[src/rtl/rx_uart.sv]
// UART receiver: 2-flop synchronized RX line, oversampled mid-bit sampling, 8 data + parity + stop.
// Optional RX_MAJORITY_VOTE_EN: each bit is the majority of three samples around mid-bit.
module rx_uart #(
  parameter int OVERSAMPLE = 16,
  parameter int PARITY_ODD = 0
) (
  input  logic       clk,
  input  logic       reset_n,
  input  logic       sample_tick,
  input  logic       serial_in,
  output logic [7:0] o_data,
  output logic       o_valid,
  output logic       o_parity_err,
  output logic       o_framing_err,
  output logic       o_busy
);

  localparam int CW = $clog2(OVERSAMPLE);
`ifdef RX_MAJORITY_VOTE_EN
  localparam int START_LAST = OVERSAMPLE / 2;
`else
  localparam int START_LAST = OVERSAMPLE / 2 - 1;
`endif
  localparam logic [CW-1:0] START_END = CW'(START_LAST);
  localparam logic [CW-1:0] BIT_END   = CW'(OVERSAMPLE - 1);
  localparam logic          ODD       = (PARITY_ODD != 0);

  typedef enum logic [2:0] {IDLE, START, DATA, PARITY, STOP, WAIT_HIGH} state_e;

  state_e          state_q, state_d;
  logic            rx_meta_q, rx_s_q;
  logic [CW-1:0]   cnt_q, cnt_d;
  logic [2:0]      idx_q, idx_d;
  logic [7:0]      shift_q, shift_d;
  logic            par_q, par_d;
  logic [7:0]      o_data_q, o_data_d;
  logic            o_valid_q, o_valid_d;
  logic            o_parity_err_q, o_parity_err_d;
  logic            o_framing_err_q, o_framing_err_d;
  logic            o_busy_q, o_busy_d;
  logic [CW-1:0]   end_cnt;
  logic            at_end;
  logic            bit_s;

`ifdef RX_MAJORITY_VOTE_EN
  logic v0_q, v0_d, v1_q, v1_d;
`endif

  always_ff @(posedge clk or negedge reset_n) begin
    if (!reset_n) begin
      rx_meta_q       <= 1'b1;
      rx_s_q          <= 1'b1;
      state_q         <= IDLE;
      cnt_q           <= '0;
      idx_q           <= '0;
      shift_q         <= '0;
      par_q           <= 1'b0;
      o_data_q        <= '0;
      o_valid_q       <= 1'b0;
      o_parity_err_q  <= 1'b0;
      o_framing_err_q <= 1'b0;
      o_busy_q        <= 1'b0;
`ifdef RX_MAJORITY_VOTE_EN
      v0_q            <= 1'b1;
      v1_q            <= 1'b1;
`endif
    end else begin
      rx_meta_q       <= serial_in;
      rx_s_q          <= rx_meta_q;
      state_q         <= state_d;
      cnt_q           <= cnt_d;
      idx_q           <= idx_d;
      shift_q         <= shift_d;
      par_q           <= par_d;
      o_data_q        <= o_data_d;
      o_valid_q       <= o_valid_d;
      o_parity_err_q  <= o_parity_err_d;
      o_framing_err_q <= o_framing_err_d;
      o_busy_q        <= o_busy_d;
`ifdef RX_MAJORITY_VOTE_EN
      v0_q            <= v0_d;
      v1_q            <= v1_d;
`endif
    end
  end

  // The decision tick is the last of the samples; with voting the two earlier ticks are latched.
  always_comb begin
    end_cnt = (state_q == START) ? START_END : BIT_END;
    at_end  = sample_tick && (cnt_q == end_cnt);
`ifdef RX_MAJORITY_VOTE_EN
    bit_s = (v0_q & v1_q) | (v0_q & rx_s_q) | (v1_q & rx_s_q);
    v0_d  = v0_q;
    v1_d  = v1_q;
    if (sample_tick && (cnt_q == end_cnt - CW'(2))) v0_d = rx_s_q;
    if (sample_tick && (cnt_q == end_cnt - CW'(1))) v1_d = rx_s_q;
`else
    bit_s = rx_s_q;
`endif
  end

  always_comb begin
    state_d         = state_q;
    cnt_d           = cnt_q;
    idx_d           = idx_q;
    shift_d         = shift_q;
    par_d           = par_q;
    o_data_d        = o_data_q;
    o_valid_d       = 1'b0;
    o_parity_err_d  = o_parity_err_q;
    o_framing_err_d = o_framing_err_q;
    if (sample_tick && !at_end) cnt_d = cnt_q + CW'(1);
    unique case (state_q)
      IDLE: begin
        cnt_d = '0;
        if (sample_tick && !rx_s_q) state_d = START;
      end
      START: if (at_end) begin
        cnt_d = '0;
        idx_d = '0;
        state_d = bit_s ? IDLE : DATA;
      end
      DATA: if (at_end) begin
        cnt_d = '0;
        shift_d[idx_q] = bit_s;
        idx_d = idx_q + 3'd1;
        if (idx_q == 3'd7) state_d = PARITY;
      end
      PARITY: if (at_end) begin
        cnt_d   = '0;
        par_d   = bit_s;
        state_d = STOP;
      end
      STOP: if (at_end) begin
        cnt_d           = '0;
        o_data_d        = shift_q;
        o_parity_err_d  = par_q != ((^shift_q) ^ ODD);
        o_framing_err_d = !bit_s;
        o_valid_d       = 1'b1;
        state_d         = bit_s ? IDLE : WAIT_HIGH;
      end
      WAIT_HIGH: begin
        cnt_d = '0;
        if (sample_tick && rx_s_q) state_d = IDLE;
      end
      default: state_d = IDLE;
    endcase
  end

  always_comb begin
    o_busy_d = (state_q != IDLE);
  end

  assign o_data        = o_data_q;
  assign o_valid       = o_valid_q;
  assign o_parity_err  = o_parity_err_q;
  assign o_framing_err = o_framing_err_q;
  assign o_busy        = o_busy_q;

endmodule

[config.mk]
export PLATFORM = asap7
export DESIGN_NAME = rx_uart
export DESIGN_NICKNAME = d
export VERILOG_FILES = /design/src/rtl/rx_uart.sv
export SDC_FILE = /design/constraint.sdc
export NUM_CORES = 1
export LEC_CHECK = 0
export ABC_AREA = 1
export BUFFER_PORTS_ARGS = -buffer_cell BUFx3_ASAP7_75t_R
export CAP_MARGIN = 20
export CORE_AREA = 1.2 1.2 9.9 7.9
export CORNER = BC
export DETAILED_ROUTE_END_ITERATION = 12
export DIE_AREA = 0 0 11.1 9.1
export MAX_ROUTING_LAYER = M5
export PLACE_DENSITY_LB_ADDON = 0.05
export SLEW_MARGIN = 5
export SYNTH_ARGS = -nofsm -noshare
export SYNTH_HDL_FRONTEND = slang
export SYNTH_SLANG_ARGS = --single-unit
[constraint.sdc]
# times in ps, capacitances in fF
create_clock -name clk -period 191 [get_ports clk]
set_input_delay 28.65 -clock clk [delete_from_list [all_inputs] [get_ports clk]]
set_output_delay 28.65 -clock clk [all_outputs]
set_load 10 [all_outputs]
[asap7_excerpts/config.mk]
# Some lines of asap7/config.mk
# The design's config.mk overrides what is set with ?=.
export DONT_USE_CELLS          = *x1p*_ASAP7* *xp*_ASAP7*
export DONT_USE_CELLS          += SDF* ICG*
export MIN_ROUTING_LAYER       ?= M2
export MIN_CLK_ROUTING_LAYER   ?= M4
export MAX_ROUTING_LAYER       ?= M7
[asap7_excerpts/tech.lef]
# Some lines of asap7/lef/asap7_tech_1x_201209.lef
LAYER M1
  TYPE ROUTING ;
  DIRECTION VERTICAL ;
  PITCH 0.036 ;
  WIDTH 0.018 ;
END M1
LAYER M2
  TYPE ROUTING ;
  DIRECTION HORIZONTAL ;
  WIDTH 0.018 ;
  PITCH 0.045 0.036 ;
END M2
LAYER M3
  TYPE ROUTING ;
  DIRECTION VERTICAL ;
  PITCH 0.036 ;
  WIDTH 0.018 ;
END M3
LAYER M4
  TYPE ROUTING ;
  DIRECTION HORIZONTAL ;
  PITCH 0.048 ;
  WIDTH 0.024 ;
END M4
LAYER M5
  TYPE ROUTING ;
  DIRECTION VERTICAL ;
  PITCH 0.048 ;
  WIDTH 0.024 ;
END M5
LAYER M6
  TYPE ROUTING ;
  DIRECTION HORIZONTAL ;
  PITCH 0.064 ;
  WIDTH 0.032 ;
END M6
LAYER M7
  TYPE ROUTING ;
  DIRECTION VERTICAL ;
  PITCH 0.064 ;
  WIDTH 0.032 ;
  TYPE ROUTING ;
  DIRECTION VERTICAL ;
END M7
# Some lines of asap7/lef/asap7sc7p5t_28_R_1x_220121a.lef
SITE asap7sc7p5t
  CLASS CORE ;
  SIZE 0.054 BY 0.270 ;
END asap7sc7p5t
[asap7_excerpts/setRC.tcl]
# Some lines of asap7/setRC.tcl
# Resistance in kohm and capacitance in fF, per um of wire. Final timing uses extracted values instead.
set_layer_rc -layer M2 -resistance 4.62311E-02 -capacitance 1.84542E-01
set_layer_rc -layer M3 -resistance 3.63251E-02 -capacitance 1.53955E-01
set_layer_rc -layer M4 -resistance 2.03083E-02 -capacitance 1.89434E-01
set_layer_rc -layer M5 -resistance 1.93005E-02 -capacitance 1.71593E-01
set_layer_rc -layer M6 -resistance 1.18619E-02 -capacitance 1.76146E-01
set_layer_rc -layer M7 -resistance 1.25311E-02 -capacitance 1.47030E-01
set_wire_rc -signal -resistance 3.23151E-02 -capacitance 1.73323E-01
set_wire_rc -clock -resistance 5.13971E-02 -capacitance 1.44549E-01
[asap7_excerpts/cells.lib]
/* An excerpt, not the whole library; the values are those that the flow read. It holds, for a
   selection of cell families, the type with the most instances after synthesis (run 1). It also
   covers part of the worst setup path after layout (run 1). Some of that path's arcs have their
   delay table, with only the index points near the path's slews and loads. The other tables are
   samples, cut to their first index points. All files have the units and conditions of the first.
   Other cells, attributes and tables are omitted. */
/* asap7/lib/NLDM/asap7sc7p5t_AO_RVT_FF_nldm_211120.lib.gz */
library (asap7sc7p5t_AO_RVT_FF_nldm_211120) {
  delay_model : table_lookup;
  capacitive_load_unit (1,ff);
  leakage_power_unit : "1pW";
  time_unit : "1ps";
  voltage_unit : "1V";
  nom_temperature : 0;
  nom_voltage : 0.77;
  operating_conditions (PVT_0P77V_0C) {
    process : 1;
    temperature : 0;
    voltage : 0.77;
  }
  lu_table_template (delay_template_7x7_x1) {
    variable_1 : input_net_transition;
    variable_2 : total_output_net_capacitance;
  }
  cell (AOI21x1_ASAP7_75t_R) {
    area : 0.11664;
    pin (Y) {
      direction : output;
      function : "(!A1 * !B) + (!A2 * !B)";
      timing () {
        related_pin : "A1";
        timing_sense : negative_unate;
        timing_type : combinational;
        cell_fall (delay_template_7x7_x1) {
          index_1 ("10, 20, 40");
          index_2 ("0.72, 1.44, 2.88");
          values ( \
            "7.69023, 9.24866, 12.1756", \
            "9.59539, 11.6772, 15.1407", \
            "11.9973, 14.7353, 19.315" \
          );
        }
      }
    }
    pin (A1) {
      direction : input;
      capacitance : 1.23979;
    }
    pin (A2) {
      direction : input;
      capacitance : 1.08977;
    }
    pin (B) {
      direction : input;
      capacitance : 1.24162;
    }
  }
}
/* asap7/lib/NLDM/asap7sc7p5t_INVBUF_RVT_FF_nldm_220122.lib.gz */
library (asap7sc7p5t_INVBUF_RVT_FF_nldm_211120) {
  lu_table_template (delay_template_7x7_x1) {
    variable_1 : input_net_transition;
    variable_2 : total_output_net_capacitance;
  }
  cell (BUFx3_ASAP7_75t_R) {
    area : 0.08748;
    pin (Y) {
      direction : output;
      function : "A";
      timing () {
        related_pin : "A";
        timing_sense : positive_unate;
        timing_type : combinational;
        cell_fall (delay_template_7x7_x1) {
          index_1 ("5, 10, 20");
          index_2 ("1.44, 2.88");
          values ( \
            "12.1753, 13.7857", \
            "13.7892, 15.4008", \
            "16.8735, 18.4813" \
          );
        }
      }
    }
    pin (A) {
      direction : input;
      capacitance : 0.693513;
    }
  }
  cell (INVx1_ASAP7_75t_R) {
    area : 0.04374;
    leakage_power () {
      value : 32.6162;
    }
    pin (Y) {
      direction : output;
      function : "!A";
    }
    pin (A) {
      direction : input;
      capacitance : 0.683716;
    }
  }
  cell (INVx3_ASAP7_75t_R) {
    area : 0.0729;
    pin (Y) {
      direction : output;
      function : "!A";
      timing () {
        related_pin : "A";
        timing_sense : negative_unate;
        timing_type : combinational;
        cell_rise (delay_template_7x7_x1) {
          index_1 ("20, 40");
          index_2 ("1.44, 2.88");
          values ( \
            "7.22276, 9.47072", \
            "9.57215, 12.661" \
          );
        }
      }
    }
    pin (A) {
      direction : input;
      capacitance : 1.95945;
    }
  }
}
/* asap7/lib/NLDM/asap7sc7p5t_SIMPLE_RVT_FF_nldm_211120.lib.gz */
library (asap7sc7p5t_SIMPLE_RVT_FF_nldm_250407) {
  lu_table_template (delay_template_7x7) {
    variable_1 : input_net_transition;
    variable_2 : total_output_net_capacitance;
  }
  cell (NAND2x1_ASAP7_75t_R) {
    area : 0.08748;
    cell_leakage_power : 73.0228;
    leakage_power () {
      value : 73.0228;
    }
    pin (Y) {
      direction : output;
      function : "(!A) + (!B)";
      timing () {
        related_pin : "A";
        timing_sense : negative_unate;
        timing_type : combinational;
        cell_rise (delay_template_7x7) {
          index_1 ("10, 20");
          index_2 ("0.72, 1.44");
          values ( \
            "9.39398, 11.4082", \
            "12.2943, 14.6909" \
          );
        }
      }
    }
    pin (A) {
      direction : input;
      capacitance : 1.07898;
    }
    pin (B) {
      direction : input;
      capacitance : 1.08055;
    }
  }
  cell (NOR2x1_ASAP7_75t_R) {
    area : 0.08748;
    cell_leakage_power : 45.8729;
    leakage_power () {
      value : 45.8729;
    }
    pin (Y) {
      direction : output;
      function : "(!A * !B)";
      timing () {
        related_pin : "B";
        timing_sense : negative_unate;
        timing_type : combinational;
        cell_fall (delay_template_7x7) {
          index_1 ("10, 20");
          index_2 ("1.44, 2.88, 5.76");
          values ( \
            "9.07232, 12.5792, 19.3799", \
            "11.4265, 15.6103, 22.5113" \
          );
        }
      }
    }
    pin (A) {
      direction : input;
      capacitance : 1.08944;
    }
    pin (B) {
      direction : input;
      capacitance : 1.10419;
    }
  }
}
/* asap7/lib/NLDM/asap7sc7p5t_SEQ_RVT_FF_nldm_220123.lib */
library (asap7sc7p5t_SEQ_RVT_FF_nldm_220123) {
  lu_table_template (delay_template_7x7) {
    variable_1 : input_net_transition;
    variable_2 : total_output_net_capacitance;
  }
  power_lut_template (passive_power_template_7x1) {
    variable_1 : input_transition_time;
  }
  cell (DFFASRHQNx1_ASAP7_75t_R) {
    area : 0.37908;
    leakage_power () {
      value : 190.671;
    }
    pin (QN) {
      direction : output;
      function : "IQN";
      timing () {
        related_pin : "CLK";
        timing_sense : non_unate;
        timing_type : rising_edge;
        cell_fall (delay_template_7x7) {
          index_1 ("20, 40, 80");
          index_2 ("2.88, 5.76, 11.52");
          values ( \
            "51.0991, 60.73, 76.2625", \
            "55.2367, 64.8754, 80.4174", \
            "60.7485, 70.3828, 85.9414" \
          );
        }
      }
    }
    pin (CLK) {
      direction : input;
      capacitance : 0.503152;
      internal_power () {
        when : "(!D * !RESETN * !SETN * !QN)";
        rise_power (passive_power_template_7x1) {
          index_1 ("5, 10");
          values ( \
            "0.3345, 0.32966" \
          );
        }
      }
    }
    pin (D) {
      direction : input;
      capacitance : 0.623429;
    }
    pin (RESETN) {
      direction : input;
      capacitance : 0.802909;
    }
    pin (SETN) {
      direction : input;
      capacitance : 1.16446;
    }
    ff (IQN,IQNN) {
      clear : "!SETN";
      clocked_on : "CLK";
      next_state : "!D";
      preset : "!RESETN";
    }
  }
}
# After elaboration in Yosys (flattened, before gate mapping)
# Cells that the tools add are included.
[classes]
add_sub_neg = 2
magnitude_cmp = 2
eq_ne = 15
mux = 22
reduce_logical = 18
[ops]
columns = ["cell", "count"]
rows = [
  ["2-to-1 mux 3 bit", 10],
  ["one-hot mux 3 bit (6 select lines)", 1],
  ["inequality test 2 bit (second input constant)", 7],
  ["2-to-1 mux 4 bit", 3],
  ["== test 3 bit (second input constant)", 3],
  ["bitwise mux 8 bit", 1],
  ["one-hot mux 4 bit (2 select lines)", 1],
  ["parity 8 bit", 1],
  ["AND reduction 7 bit", 1],
  ["== test 3 x 2 -> 1 bit (second input constant)", 2],
  ["one-hot mux 3 bit (2 select lines)", 1],
  ["AND reduction 2 bit", 3],
  ["logical AND 1 bit", 5],
  ["adder 4 x 1 -> 4 bit (second input constant)", 1],
  ["== test 4 bit", 1],
  ["less-than comparator 3 x 4 -> 1 bit (second input constant)", 1],
  ["OR reduction 4 bit", 1],
  ["adder 3 x 1 -> 3 bit (second input constant)", 1],
  ["demux 1 bit (select 3 bit)", 1],
  ["== test 3 x 1 -> 1 bit (second input constant)", 1],
  ["greater-or-equal comparator 3 x 1 -> 1 bit (second input constant)", 1],
  ["zero test 3 bit", 1],
  ["2-to-1 mux 1 bit", 3],
  ["AND reduction 3 bit", 1],
  ["6 further kinds", 7],
]
[totals]
regBits = 33
in_bits = 4
output_inout_bits = 12
word_cells = 71

# Longest topological paths before layout
# Gate-level depths: netlist (run 1).
[logic_depth]
word_depth = 9
depth_mapped = 9
mapped_depth_nobuf = 8

# Least setup slack after synthesis (run 1)
# No wires, ideal clock.
[synth_path]
path_kind = "register -> register"
startpoint = "register state_q[1]"
endpoint = "register state_q[0]"
setup_time_ps = 15.1
arrival_time_ps = 200.8
required_ps = 175.9
path_slack_ps = -24.9
stages_incl_launch_ff = 8
path_buffers = 0
path_cell_list = "DFFASRHQNx1 -> NAND3x1 -> NOR2x2 -> OAI21x1 -> OAI21x1 -> NAND2x2 -> NAND2x1 -> NAND2x1"
[synth_via]
elab_chain_len = 6
elab_cells_between_ends = 18
[synth_lines]
columns = ["item", "line", "source"]
rows = [
  ["start, declared", "30", "state_e state_q, state_d;"],
  ["start signal, assigned", "70", "state_q <= state_d;"],
  ["== test 3 x 1 -> 1 bit", "89, 113", ""],
  ["2-to-1 mux 4 bit", "89", "end_cnt = (state_q == START) ? START_END : BIT_END;"],
  ["== test 4 bit", "90", "at_end = sample_tick && (cnt_q == end_cnt);"],
  ["logical AND 1 bit", "90", ""],
  ["inequality test 2 bit (no line)", "--", ""],
  ["AND reduction 7 bit (no line)", "--", ""],
]
# Parallel ways exist; a longest one is shown, timed or not.
# A chain may end at the register's enable or synchronous reset.

# Worst setup path after layout (run 1)
[layout_path]
startpoint = "register state_q[1]"
endpoint = "register o_parity_err_q, in the netlist o_parity_err"
[layout_via]
elab_chain_len = 5
elab_cells_between_ends = 6
[layout_lines]
columns = ["item", "line", "source"]
rows = [
  ["== test 3 x 1 -> 1 bit", "89", ""],
  ["2-to-1 mux 4 bit", "89", ""],
  ["== test 4 bit", "90", ""],
  ["logical AND 1 bit", "90", ""],
  ["AND reduction 2 bit (no line) *", "--", ""],
  ["end signal, assigned", "77", "o_parity_err_q <= o_parity_err_d;"],
  ["end, declared", "38", "logic o_parity_err_q, o_parity_err_d;"],
]
# Mark *: on every way between the ends. The rest lies on a longest branch, timed or not.

# Cells and area after synthesis (run 1), for the excerpt's cell types
[synth_cells_by_type]
columns = ["cell", "count", "total_area_um2"]
rows = [
  ["INVx1", 34, 1.487],
  ["DFFASRHQNx1", 33, 12.510],
  ["NAND2x1", 28, 2.449],
  ["NOR2x1", 28, 2.449],
  ["AOI21x1", 5, 0.583],
  ["BUFx3", 2, 0.175],
  ["INVx3", 2, 0.146],
  ["other types (19)", 83, 9.521],
  ["total", 215, 29.320],
]

# Slew, load and delay along the final worst setup path (run 1)
# With extracted wires. A load is pins plus wire; the timer also models wire resistance, so a delay can differ from the table's value at that load.
[layout_path_start]
path_kind = "register -> register"
launch_clock_arrival_ps = 36.2
[layout_path_arcs]
columns = ["cell", "pins", "edges", "input_wire_delay_ps", "input_slew_ps", "fanout", "load_cap_fF", "arc_delay_ps", "out_arrival_ps"]
rows = [
  ["DFFASRHQNx1", "CLK->QN", "rise->fall", 0.0, 20.9, 4, 4.93, 57.9, 94.1],
  ["INVx3", "A->Y", "fall->rise", 0.4, 38.7, 2, 1.98, 10.5, 104.9],
  ["NOR2x1", "B->Y", "rise->fall", 0.1, 12.6, 2, 1.91, 10.8, 115.9],
  ["BUFx3", "A->Y", "fall->fall", 0.1, 14.1, 2, 2.61, 16.3, 132.3],
  ["NAND3x1", "A->Y", "fall->rise", 0.3, 8.1, 1, 1.37, 10.0, 142.5],
  ["AOI21x1", "A1->Y", "rise->fall", 0.2, 17.9, 2, 1.85, 12.1, 154.8],
  ["NAND2x1", "B->Y", "fall->rise", 0.1, 15.1, 3, 3.08, 16.1, 171.0],
  ["BUFx3", "A->Y", "rise->rise", 0.3, 25.0, 10, 8.89, 23.1, 194.4],
  ["NAND2x1", "B->Y", "rise->fall", 1.8, 23.3, 1, 1.19, 9.4, 205.6],
  ["NAND2x1", "A->Y", "fall->rise", 0.1, 12.1, 1, 0.66, 9.8, 215.4],
]
[layout_path_end]
arrival_time_ps = 215.5
required_ps = 214.9
path_slack_ps = -0.5

==> results of run 1 <==
metrics by stage:
| step | TNS [ps] | hold slack (ps) | setup WS (ps) | area, um2 | power [W] |
|---|---|---|---|---|---|
| final | -1.06 | 8.32 | -0.542 | 37.4 | 0.000806 |
| after CTS | -1.40 | 10.3 | -1.40 | 36.9 | 0.000790 |
| after global placement | -16.5 | 28.9 | -3.66 | 35.6 | 0.000617 |
| after detailed placement | -42.0 | 29.1 | -5.91 | 35.6 | 0.000617 |
| after global routing | -113 | 9.16 | -9.56 | 37.4 | 0.000837 |
| after floorplan | -263 | 2.86 | -22.4 | 30.8 | 0.000512 |
cell type report:
cell class	count	area share, %
well taps	48	3.75
repair buffers	56	13.3
clock buffers	6	1.60
tie cells	33	3.86
multi-input cells	136	39.1
inverters	39	4.92
flip-flops and latches	33	33.5
worst min path at each step:
stage	slack [ps]	depth (start not counted)	start	endpoint
final	8	2	reset_n	o_data[3]
after global routing	9	2	reset_n	o_data[3]
after CTS	10	2	reset_n	o_parity_err
after detailed placement	29	1	serial_in	rx_meta_q
after global placement	29	1	serial_in	rx_meta_q
after floorplan	3	0	reset_n	bit_s
Yosys cell counts:
cell,n
OR3x1,1
INVx3,2
XNOR2x2,2
XOR2x2,5
NOR2x1,28
OAI22x1,1
BUFx3,2
AND3x1,5
AOI21x1,5
NAND2x1,28
AO21x1,19
AOI211x1,1
NOR3x1,3
DFFASRHQNx1,33
AND2x2,5
BUFx6f,1
NOR2x2,1
OA21x2,5
INVx1,34
NAND2x2,1
OR4x1,1
INVx2,3
BUFx2,3
NAND3x1,13
TIEHIx1,1
OAI21x1,12
layer usage:
metal	vias to the layer above	routed length, um
M4	16	31
M3	59	225
M5	0	12
M7	-	0
M1	809	-
M2	1109	229
M6	0	0
repair_timing:
item | 4_1_cts | 5_1_grt
pin swaps | 3 | 3
hold endpoints to repair | 15 | 0
hold buffers | 3 | 0
setup buffers | 4 | 2
cloned | 1 | 1
gates resized for setup | 1 | 4
setup endpoints to repair | 20 | 22
power by group:
part           total, W  internal [W]  switching, W
Combinational  0.000422      0.000190      0.000232
Sequential     0.000231      0.000212     0.0000186
Clock          0.000153     0.0000706     0.0000827
sequential cells by signal, indices dropped and copies added, names as in the netlist:
name           cells
cnt_q              4
par_q              1
bit_s              1
o_framing_err      1
o_busy             1
shift_q            8
o_parity_err       1
rx_meta_q          1
o_valid            1
o_data             8
state_q            3
idx_q              3
cell families (layout without fill, tap and decap cells):
kind of cell,Yosys count,in the layout,share of synthesized area [%]
and+or+nand+nor,86,86,30.1
buffers and inverters,45,101,8.01
AOI/OAI and AO/OA,43,43,15.3
DFF,33,33,42.7
xor gates and xnor gates,7,7,3.83
other,1,33,0.149
worst max-delay path, stage by stage, from the launching register on:
cell         delay, ps
DFFASRHQNx1         58
INVx3               11
NOR2x1              11
BUFx3               16
NAND3x1             10
AOI21x1             12
NAND2x1             16
BUFx3               23
NAND2x1              9
NAND2x1             10
==> flow_summary.toml, run 1 <==
[critical_path]
cp-end-kind = "register"
cp.required_ps = 215
worstPathMaxFanout = 10
crit_arrival_ps = 215
r2r_cells = 9
worstSetupEndpoint = "o_parity_err"
crit_type = "reg2reg"
r2r_slack_ps = -0.5
crit_start = "state_q[1]"
timing.rr.start = "state_q[1]"
r2r_end = "o_parity_err"
start_kind = "register"

[timing]
fin_skew_ps = 3.21
finalHoldViolations = 0
finalCriticalPeriod_ps = 192
fmax_ghz = 5.22
worst_slew_margin_rel_pct = 75.5
min_period_over_period_pct = 100
rsz0062_at_grt = "yes"
worst_pin_slew_ps = 78.4
slew_viol_final = 0
setup_viol = 3
setup_ws_ps = -0.542

[clock_network]
cts_root_buf = "BUFx2"
clock-sinks = 33
clk_pin_slew_ps = 21
cts_tree = "built"
worstSkewPairLatency_ps = 37
h-tree-depth = 2
numCtsBuffers = 5
clk_path_buf_depth = 2

[layout]
antenna_cells = 0
syn2layout_area_growth_pct = 27.5
utilization_pct = 66.7
num-fill-cells = 321
fin_cells = 351
seqCellArea_um2 = 12.5
layout_commonest_cell = "BUFx3"
drive_above_1_share_pct = 29.7
fin_nets = 308
final_cell_mix = "BUFx3 (51), DFFASRHQNx1 (33), TIEHIx1 (33)"
multi_input_area_um2 = 14.6

[logic_synthesis]
yosysTopAreaCellShare_pct = 42.7
syn_inst = 215
ys_types = 26
ys_seq_elements = 33
synth.avg_cell_area_um2 = 0.136
synth_area_leaders = "DFFASRHQNx1 (43%), NAND2x1 (8.4%), NOR2x1 (8.4%), NAND3x1 (7.1%), AO21x1 (5.7%)"
synth_top_cell_by_area = "DFFASRHQNx1"
netlist_area_um2 = 29.3
synth_seq_area_share_pct = 42.7
yosysWarningCount = 1

[placed_design]
dp_hpwl_um = 374
post-place-cells = 334
io_buffers = 15
gp_congestion = 0.550

[drt]
drt-initial-drc-count = 17
routed_via_density = 5.68
post-route-drc-count = 0
first_pass_iters = 3
wl_per_cell_um = 1.42
drtAntennaViolNets = 0
wl_um = 498
vias = 1993

[grt]
grt_max_degree = 34
grtUsageTotal_pct = 8.61
overflow = 0
grt_pass1_wl_um = 838
grt_util_m4_pct = 1.94
top_usage_layer = "M2"
use_m2_pct = 16.6
grt_pass1_vias = 1832
use_m3_pct = 12.1

[die]
io_pins = 16
start_util_pct = 52.4
rows = 24
coreArea_um2 = 56.0
die_h_um = 9.10
die_area_um2 = 101
dieWidth_um = 11.1

[run_status]
failed_checks = "setup timing"
status = "complete, but fails checks"

[flow_run]
cap_violations = 0

[min_path]
hp-class = "in2async"

[power]
vdd_drop_max_v = 0.00497
power_density_nw_per_um2 = 21600
leakagePower_nw = 21.8
(Power assumes the default switching activity.)
==> inputs of run 2 (changes only) <==
--- a/config.mk
+++ b/config.mk
@@ -14,6 +14,7 @@
 export DIE_AREA = 0 0 11.1 9.1
 export MAX_ROUTING_LAYER = M5
 export PLACE_DENSITY_LB_ADDON = 0.05
+export SETUP_SLACK_MARGIN = 40.0
 export SLEW_MARGIN = 5
 export SYNTH_ARGS = -nofsm -noshare
 export SYNTH_HDL_FRONTEND = slang
==> run 2 against run 1 <==
The flow now finishes without violations. Utilization increased by 3.4 points. Hold slack improved by 1.5 ps. Clock-buffer cell count unchanged. Non-clock buffer count increased by 3. Register-to-register slack about the same. Global-route usage increased by 0.49 points. Clock power about the same. Routed wire length increased by 5.4%. Critical path type unchanged. Critical endpoint is now state_q[0].
==> flow_summary.toml, run 2 (synthesized netlist as in run 1, its figures left out) <==
[die]
dieWidth_um = 11.1
start_util_pct = 52.4
rows = 24
die_h_um = 9.10
io_pins = 16
die_area_um2 = 101
coreArea_um2 = 56.0

[grt]
grt_max_degree = 34
grt_pass1_vias = 1879
grt_pass1_wl_um = 882
overflow = 0
grtUsageTotal_pct = 9.11

[run_status]
status = "completed"

[layout]
num-fill-cells = 290
syn2layout_area_growth_pct = 34.0
final_cell_mix = "BUFx3 (45), DFFASRHQNx1 (33), TIEHIx1 (33)"
antenna_cells = 0
fin_nets = 311
utilization_pct = 70.2
drive_above_1_share_pct = 35.0
layout_commonest_cell = "BUFx3"
fin_cells = 354
stdcell_area_um2 = 39.3

[critical_path]
worstPathMaxFanout = 5
cp-end-kind = "register"
crit_arrival_ps = 216
cp_num_buf_inv = 3
crit_path_top_delay_cell = "DFFASRHQNx1"
crit_top_cell = "BUFx6f"
critical_path.top_delay_family = "flip-flops"
critical_path.max_stage_delay_ps = 60
crit_type = "reg2reg"
path_cells = "INVx3 -> BUFx6f -> NAND2x2 -> NOR2x1 -> AOI211x1 -> BUFx6f -> NAND3x1 -> NAND2x1"
cp.required_ps = 217
start_kind = "register"

[timing]
worst_pin_slew_ps = 77.3
setup_viol = 0
fin_skew_ps = 3.14
finalHoldViolations = 0
min_period_over_period_pct = 99.8
fmax_ghz = 5.25
finalCriticalPeriod_ps = 191
worst_slew_margin_rel_pct = 75.9
rsz0062_at_grt = "yes"
slew_viol_final = 0

[drt]
post-route-drc-count = 0
drt-initial-drc-count = 30
routed_via_density = 5.71
drtAntennaViolNets = 0
wl_um = 525
first_pass_iters = 3
vias = 2022
wl_per_cell_um = 1.48

[clock_network]
clock-sinks = 33
cts_root_buf = "BUFx2"
cts_tree = "built"
clk_pin_slew_ps = 22
numCtsBuffers = 5
h-tree-depth = 2
worstSkewPairLatency_ps = 37
clk_path_buf_depth = 2

[placed_design]
gp_congestion = 0.570
dp_hpwl_um = 366
io_buffers = 15
post-place-cells = 329
detailed_place.area_um2 = 35.2

[power]
vdd_drop_max_v = 0.00586
power_density_nw_per_um2 = 21800
leakagePower_nw = 24.1

[min_path]
hp-class = "in2async"

[flow_run]
cap_violations = 0
## run 2: cell count changes in the layout (fill, tap and decap cells not counted), moves of 4 or more
cell,delta
BUFx6f,+8
BUFx3,-6
NOR2x2,+6
NOR2x1,-6
NAND2x1,-4
NAND2x2,+4
## run 2: repair_timing
action | CTS | global route
hold buffers | 3 | 0
setup buffers | 11 | 3
endpoints found under the hold margin | 19 | 0
gates cloned | 2 | 0
endpoints found under the setup margin | 30 | 30
resized for setup | 27 | 10
pin swaps | 20 | 17
## run 2: power by group
group	total, W	switching [W]	internal (W)
combinational	0.000472	0.000256	0.000216
sequential	0.000233	0.0000208	0.000212
clock	0.000153	0.0000825	0.0000706
## run 2: metrics by stage
step,total power [W],hold slack (ps),worst slack (ps),setup TNS (ps)
finish,0.000858,9.80,0.447,0
floorplan,0.000512,2.86,-21.7,-250
global route,0.000889,8.07,-5.43,-48.6
global placement,0.000603,28.9,-4.25,-16.4
CTS,0.000839,9.93,1.62,0
detailed placement,0.000603,28.9,-4.30,-15.6
## run 2: area by class of cell
type / instances / area (um2) / area share (%)
multi-input cells: 136 / 15.7 / 40.0
inverters: 39 / 1.91 / 4.86
tie cells: 33 / 1.44 / 3.67
well taps: 48 / 1.40 / 3.56
clock buffers: 6 / 0.598 / 1.52
repair buffers: 59 / 5.73 / 14.6
flip-flops and latches: 33 / 12.5 / 31.8
## run 2: final timing paths
| check | cells past startpoint | slack, ps | to | startpoint |
|---|---|---|---|---|
| hold / removal | 2 | 10 | o_parity_err | reset_n |
| min in group clk | 3 | 12 | rx_meta_q | serial_in |
| hold reg to reg | 1 | 32 | bit_s | rx_meta_q |
| setup reg to reg | 8 | 0.4 | state_q[0] | state_q[1] |
| setup / recovery | 8 | 0.4 | state_q[0] | state_q[1] |
| max in group asynchronous | 2 | 140 | bit_s | reset_n |
## run 2: routing by layer
metal / share of wire (%) / GRT usage, % / wire (um) / vias to the layer above
M7: 0 / - / 0 / -
M6: 0 / - / 0 / 0
M5: 1.7 / 1.61 / 9 / 0
M4: 5.9 / 1.94 / 31 / 17
M3: 50 / 13.9 / 260 / 74
M2: 43 / 16.5 / 224 / 1119
M1: - / - / - / 812
==> inputs of run 3 (changes only) <==
--- a/config.mk
+++ b/config.mk
@@ -8,10 +8,12 @@
 export ABC_AREA = 1
 export BUFFER_PORTS_ARGS = -buffer_cell BUFx3_ASAP7_75t_R
 export CAP_MARGIN = 20
-export CORE_AREA = 1.2 1.2 9.9 7.9
+export CELL_PAD_IN_SITES_DETAIL_PLACEMENT = 1
+export CELL_PAD_IN_SITES_GLOBAL_PLACEMENT = 2
+export CORE_AREA = 1.2 1.2 12.8 10.1
 export CORNER = BC
 export DETAILED_ROUTE_END_ITERATION = 12
-export DIE_AREA = 0 0 11.1 9.1
+export DIE_AREA = 0 0 14 11.3
 export MAX_ROUTING_LAYER = M5
 export PLACE_DENSITY_LB_ADDON = 0.05
 export SETUP_SLACK_MARGIN = 40.0
==> constraint.sdc (replaced) <==
# times in ps, capacitances in fF
create_clock -name clk -period 166 [get_ports clk]
set_input_delay 24.9 -clock clk [delete_from_list [all_inputs] [get_ports clk]]
set_output_delay 24.9 -clock clk [all_outputs]
set_load 10 [all_outputs]
==> run 3 against run 2 <==
Cell count increased by 11%. Clock power increased by 36%. Critical endpoint is now shift_q[3]. Die area increased by 57%. Routed wire length increased by 22%. The run now ends with setup timing unresolved. Hold slack got worse by 4.0 ps. Sequential share of layout area decreased by 2.2 points. Setup slack got worse by 20 ps. Fmax increased by 2.5%. Sequential power increased by 13%. Clock-buffer cell count increased by 1. Non-clock buffer count increased by 23. Combinational power increased by 19%.
==> flow_summary.toml, run 3 (synthesized netlist as in run 1, its figures left out) <==
[run_status]
status = "complete, but fails checks"
failed_checks = "setup timing"

[power]
vdd_drop_max_v = 0.00482
power_density_nw_per_um2 = 24500
leakagePower_nw = 27.3

[min_path]
hold_end = "rx_meta_q"
holdPathStages = 3
hold_start = "serial_in"
hp-class = "in2reg"

[timing]
setup_ws_ps = -20.0
fmax_ghz = 5.38
holdWs_ps = 5.79
finalCriticalPeriod_ps = 186
setup_viol = 30
worst_slew_margin_rel_pct = 86.4
slew_viol_final = 0
min_period_over_period_pct = 112
finalHoldViolations = 0
fin_skew_ps = 2.63
worst_pin_slew_ps = 43.6
rsz0062_at_grt = "yes"

[critical_path]
crit_start = "state_q[1]"
critical_path.top_delay_family = "buffers and inverters"
critical_path.max_stage_delay_ps = 43
start_kind = "register"
cp-end-kind = "register"
r2r_end = "shift_q[3]"
crit_arrival_ps = 214
cp.required_ps = 194
cp_num_buf_inv = 3
worstPathMaxFanout = 4
timing.rr.start = "state_q[1]"
crit_type = "reg2reg"
crit_path_top_delay_cell = "DFFASRHQNx1"
r2r_cells = 9
path_cells = "BUFx6f -> INVx4 -> NOR2x2 -> AOI21x1 -> OAI21x1 -> BUFx3 -> NOR3x1 -> NAND3x1 -> NAND2x1"
r2r_slack_ps = -20

[clock_network]
clk_path_buf_depth = 2
h-tree-depth = 2
clock-sinks = 33
cts_root_buf = "BUFx4"
numCtsBuffers = 5
clk_pin_slew_ps = 15
cts_tree = "built"
worstSkewPairLatency_ps = 41

[layout]
antenna_cells = 0
fin_nets = 334
multi_input_area_um2 = 15.6
syn2layout_area_growth_pct = 44.0
drive_above_1_share_pct = 40.6
seqCellArea_um2 = 12.5
layout_commonest_cell = "BUFx3"
num-fill-cells = 650
final_cell_mix = "BUFx3 (58), DFFASRHQNx1 (33), TIEHIx1 (33)"

[drt]
wl_per_cell_um = 1.63
first_pass_iters = 3
drtAntennaViolNets = 0
post-route-drc-count = 0
routed_via_density = 5.42
wl_um = 643
drt-initial-drc-count = 8
vias = 2135

[die]
io_pins = 16
start_util_pct = 29.4
die_h_um = 11.3
rows = 32
coreArea_um2 = 99.8
dieWidth_um = 14
die_area_um2 = 158

[placed_design]
io_buffers = 15
dp_hpwl_um = 472
post-place-ws_ps = -27.7
gp_congestion = 0.552

[flow_run]
cap_violations = 0

[grt]
grt_pass1_wl_um = 1040
grtUsageTotal_pct = 6.94
grt_max_degree = 15
grt_pass1_vias = 2099
overflow = 0
## run 3: cell types whose count changed in the layout (fill, tap and decap cells not counted), moves of 3 or more
cell    change
BUFx3      +13
BUFx6f      +8
BUFx4       +5
NOR2x1      -3
NOR2x2      +3
## run 3: where the power goes
group | total, W | internal (W) | switching [W]
combinational | 0.000564 | 0.000262 | 0.000302
sequential | 0.000263 | 0.000245 | 0.0000183
clock | 0.000208 | 0.000107 | 0.000101
total | 0.00104 | 0.000614 | 0.000421
## run 3: worst min-delay path: cells and delay by family
kind	cells	cell delay [ps]
buf+inv	3	34
## run 3: worst max path at each step
stage	endpoint	slack, ps	depth (start not counted)
floorplan	state_q[0]	-47	7
global placement	idx_q[2]	-25	7
detailed placement	idx_q[2]	-28	8
CTS	o_data[3]	-23	8
global route	idx_q[0]	-28	8
finish	shift_q[3]	-20	9
## run 3: what timing repair did
item / 4_1_cts / 5_1_grt
pin swaps: 9 / 10
hold buffers: 5 / 0
gates resized for setup: 39 / 13
setup buffers: 10 / 6
endpoints found under the setup margin: 42 / 42
hold endpoints to repair: 20 / 0
gates cloned: 1 / 1
## run 3: stage by stage
step | power [W] | instance area (um2) | TNS (ps) | cells | utilization [%]
floorplan | 0.000590 | 30.8 | -939 | 247 | -
global placement | 0.000716 | 37.3 | -557 | 364 | 37.3
detailed placement | 0.000715 | 37.3 | -561 | 364 | 37.3
CTS | 0.00100 | 41.1 | -601 | 387 | 41.2
global route | 0.00108 | 42.2 | -662 | 394 | 42.3
finish | 0.00104 | 42.2 | -452 | 394 | 42.3
## run 3: final cells by class
class,count,share of cell area (%)
clock buffers,7,1.80
well taps,64,4.42
repair buffers,82,19.3
tie cells,33,3.42
flip-flops and latches,33,29.6
inverters,39,4.53
multi-input cells,136,36.9
## run 3: layer usage
metal | GRT usage, % | part of all wire [%] | wire length [um]
M2 | 13.2 | 50 | 321
M3 | 9.91 | 45 | 291
M4 | 1.76 | 3.0 | 19
M5 | 1.08 | 1.6 | 10
M6 | - | 0 | 0
M7 | - | 0 | 0
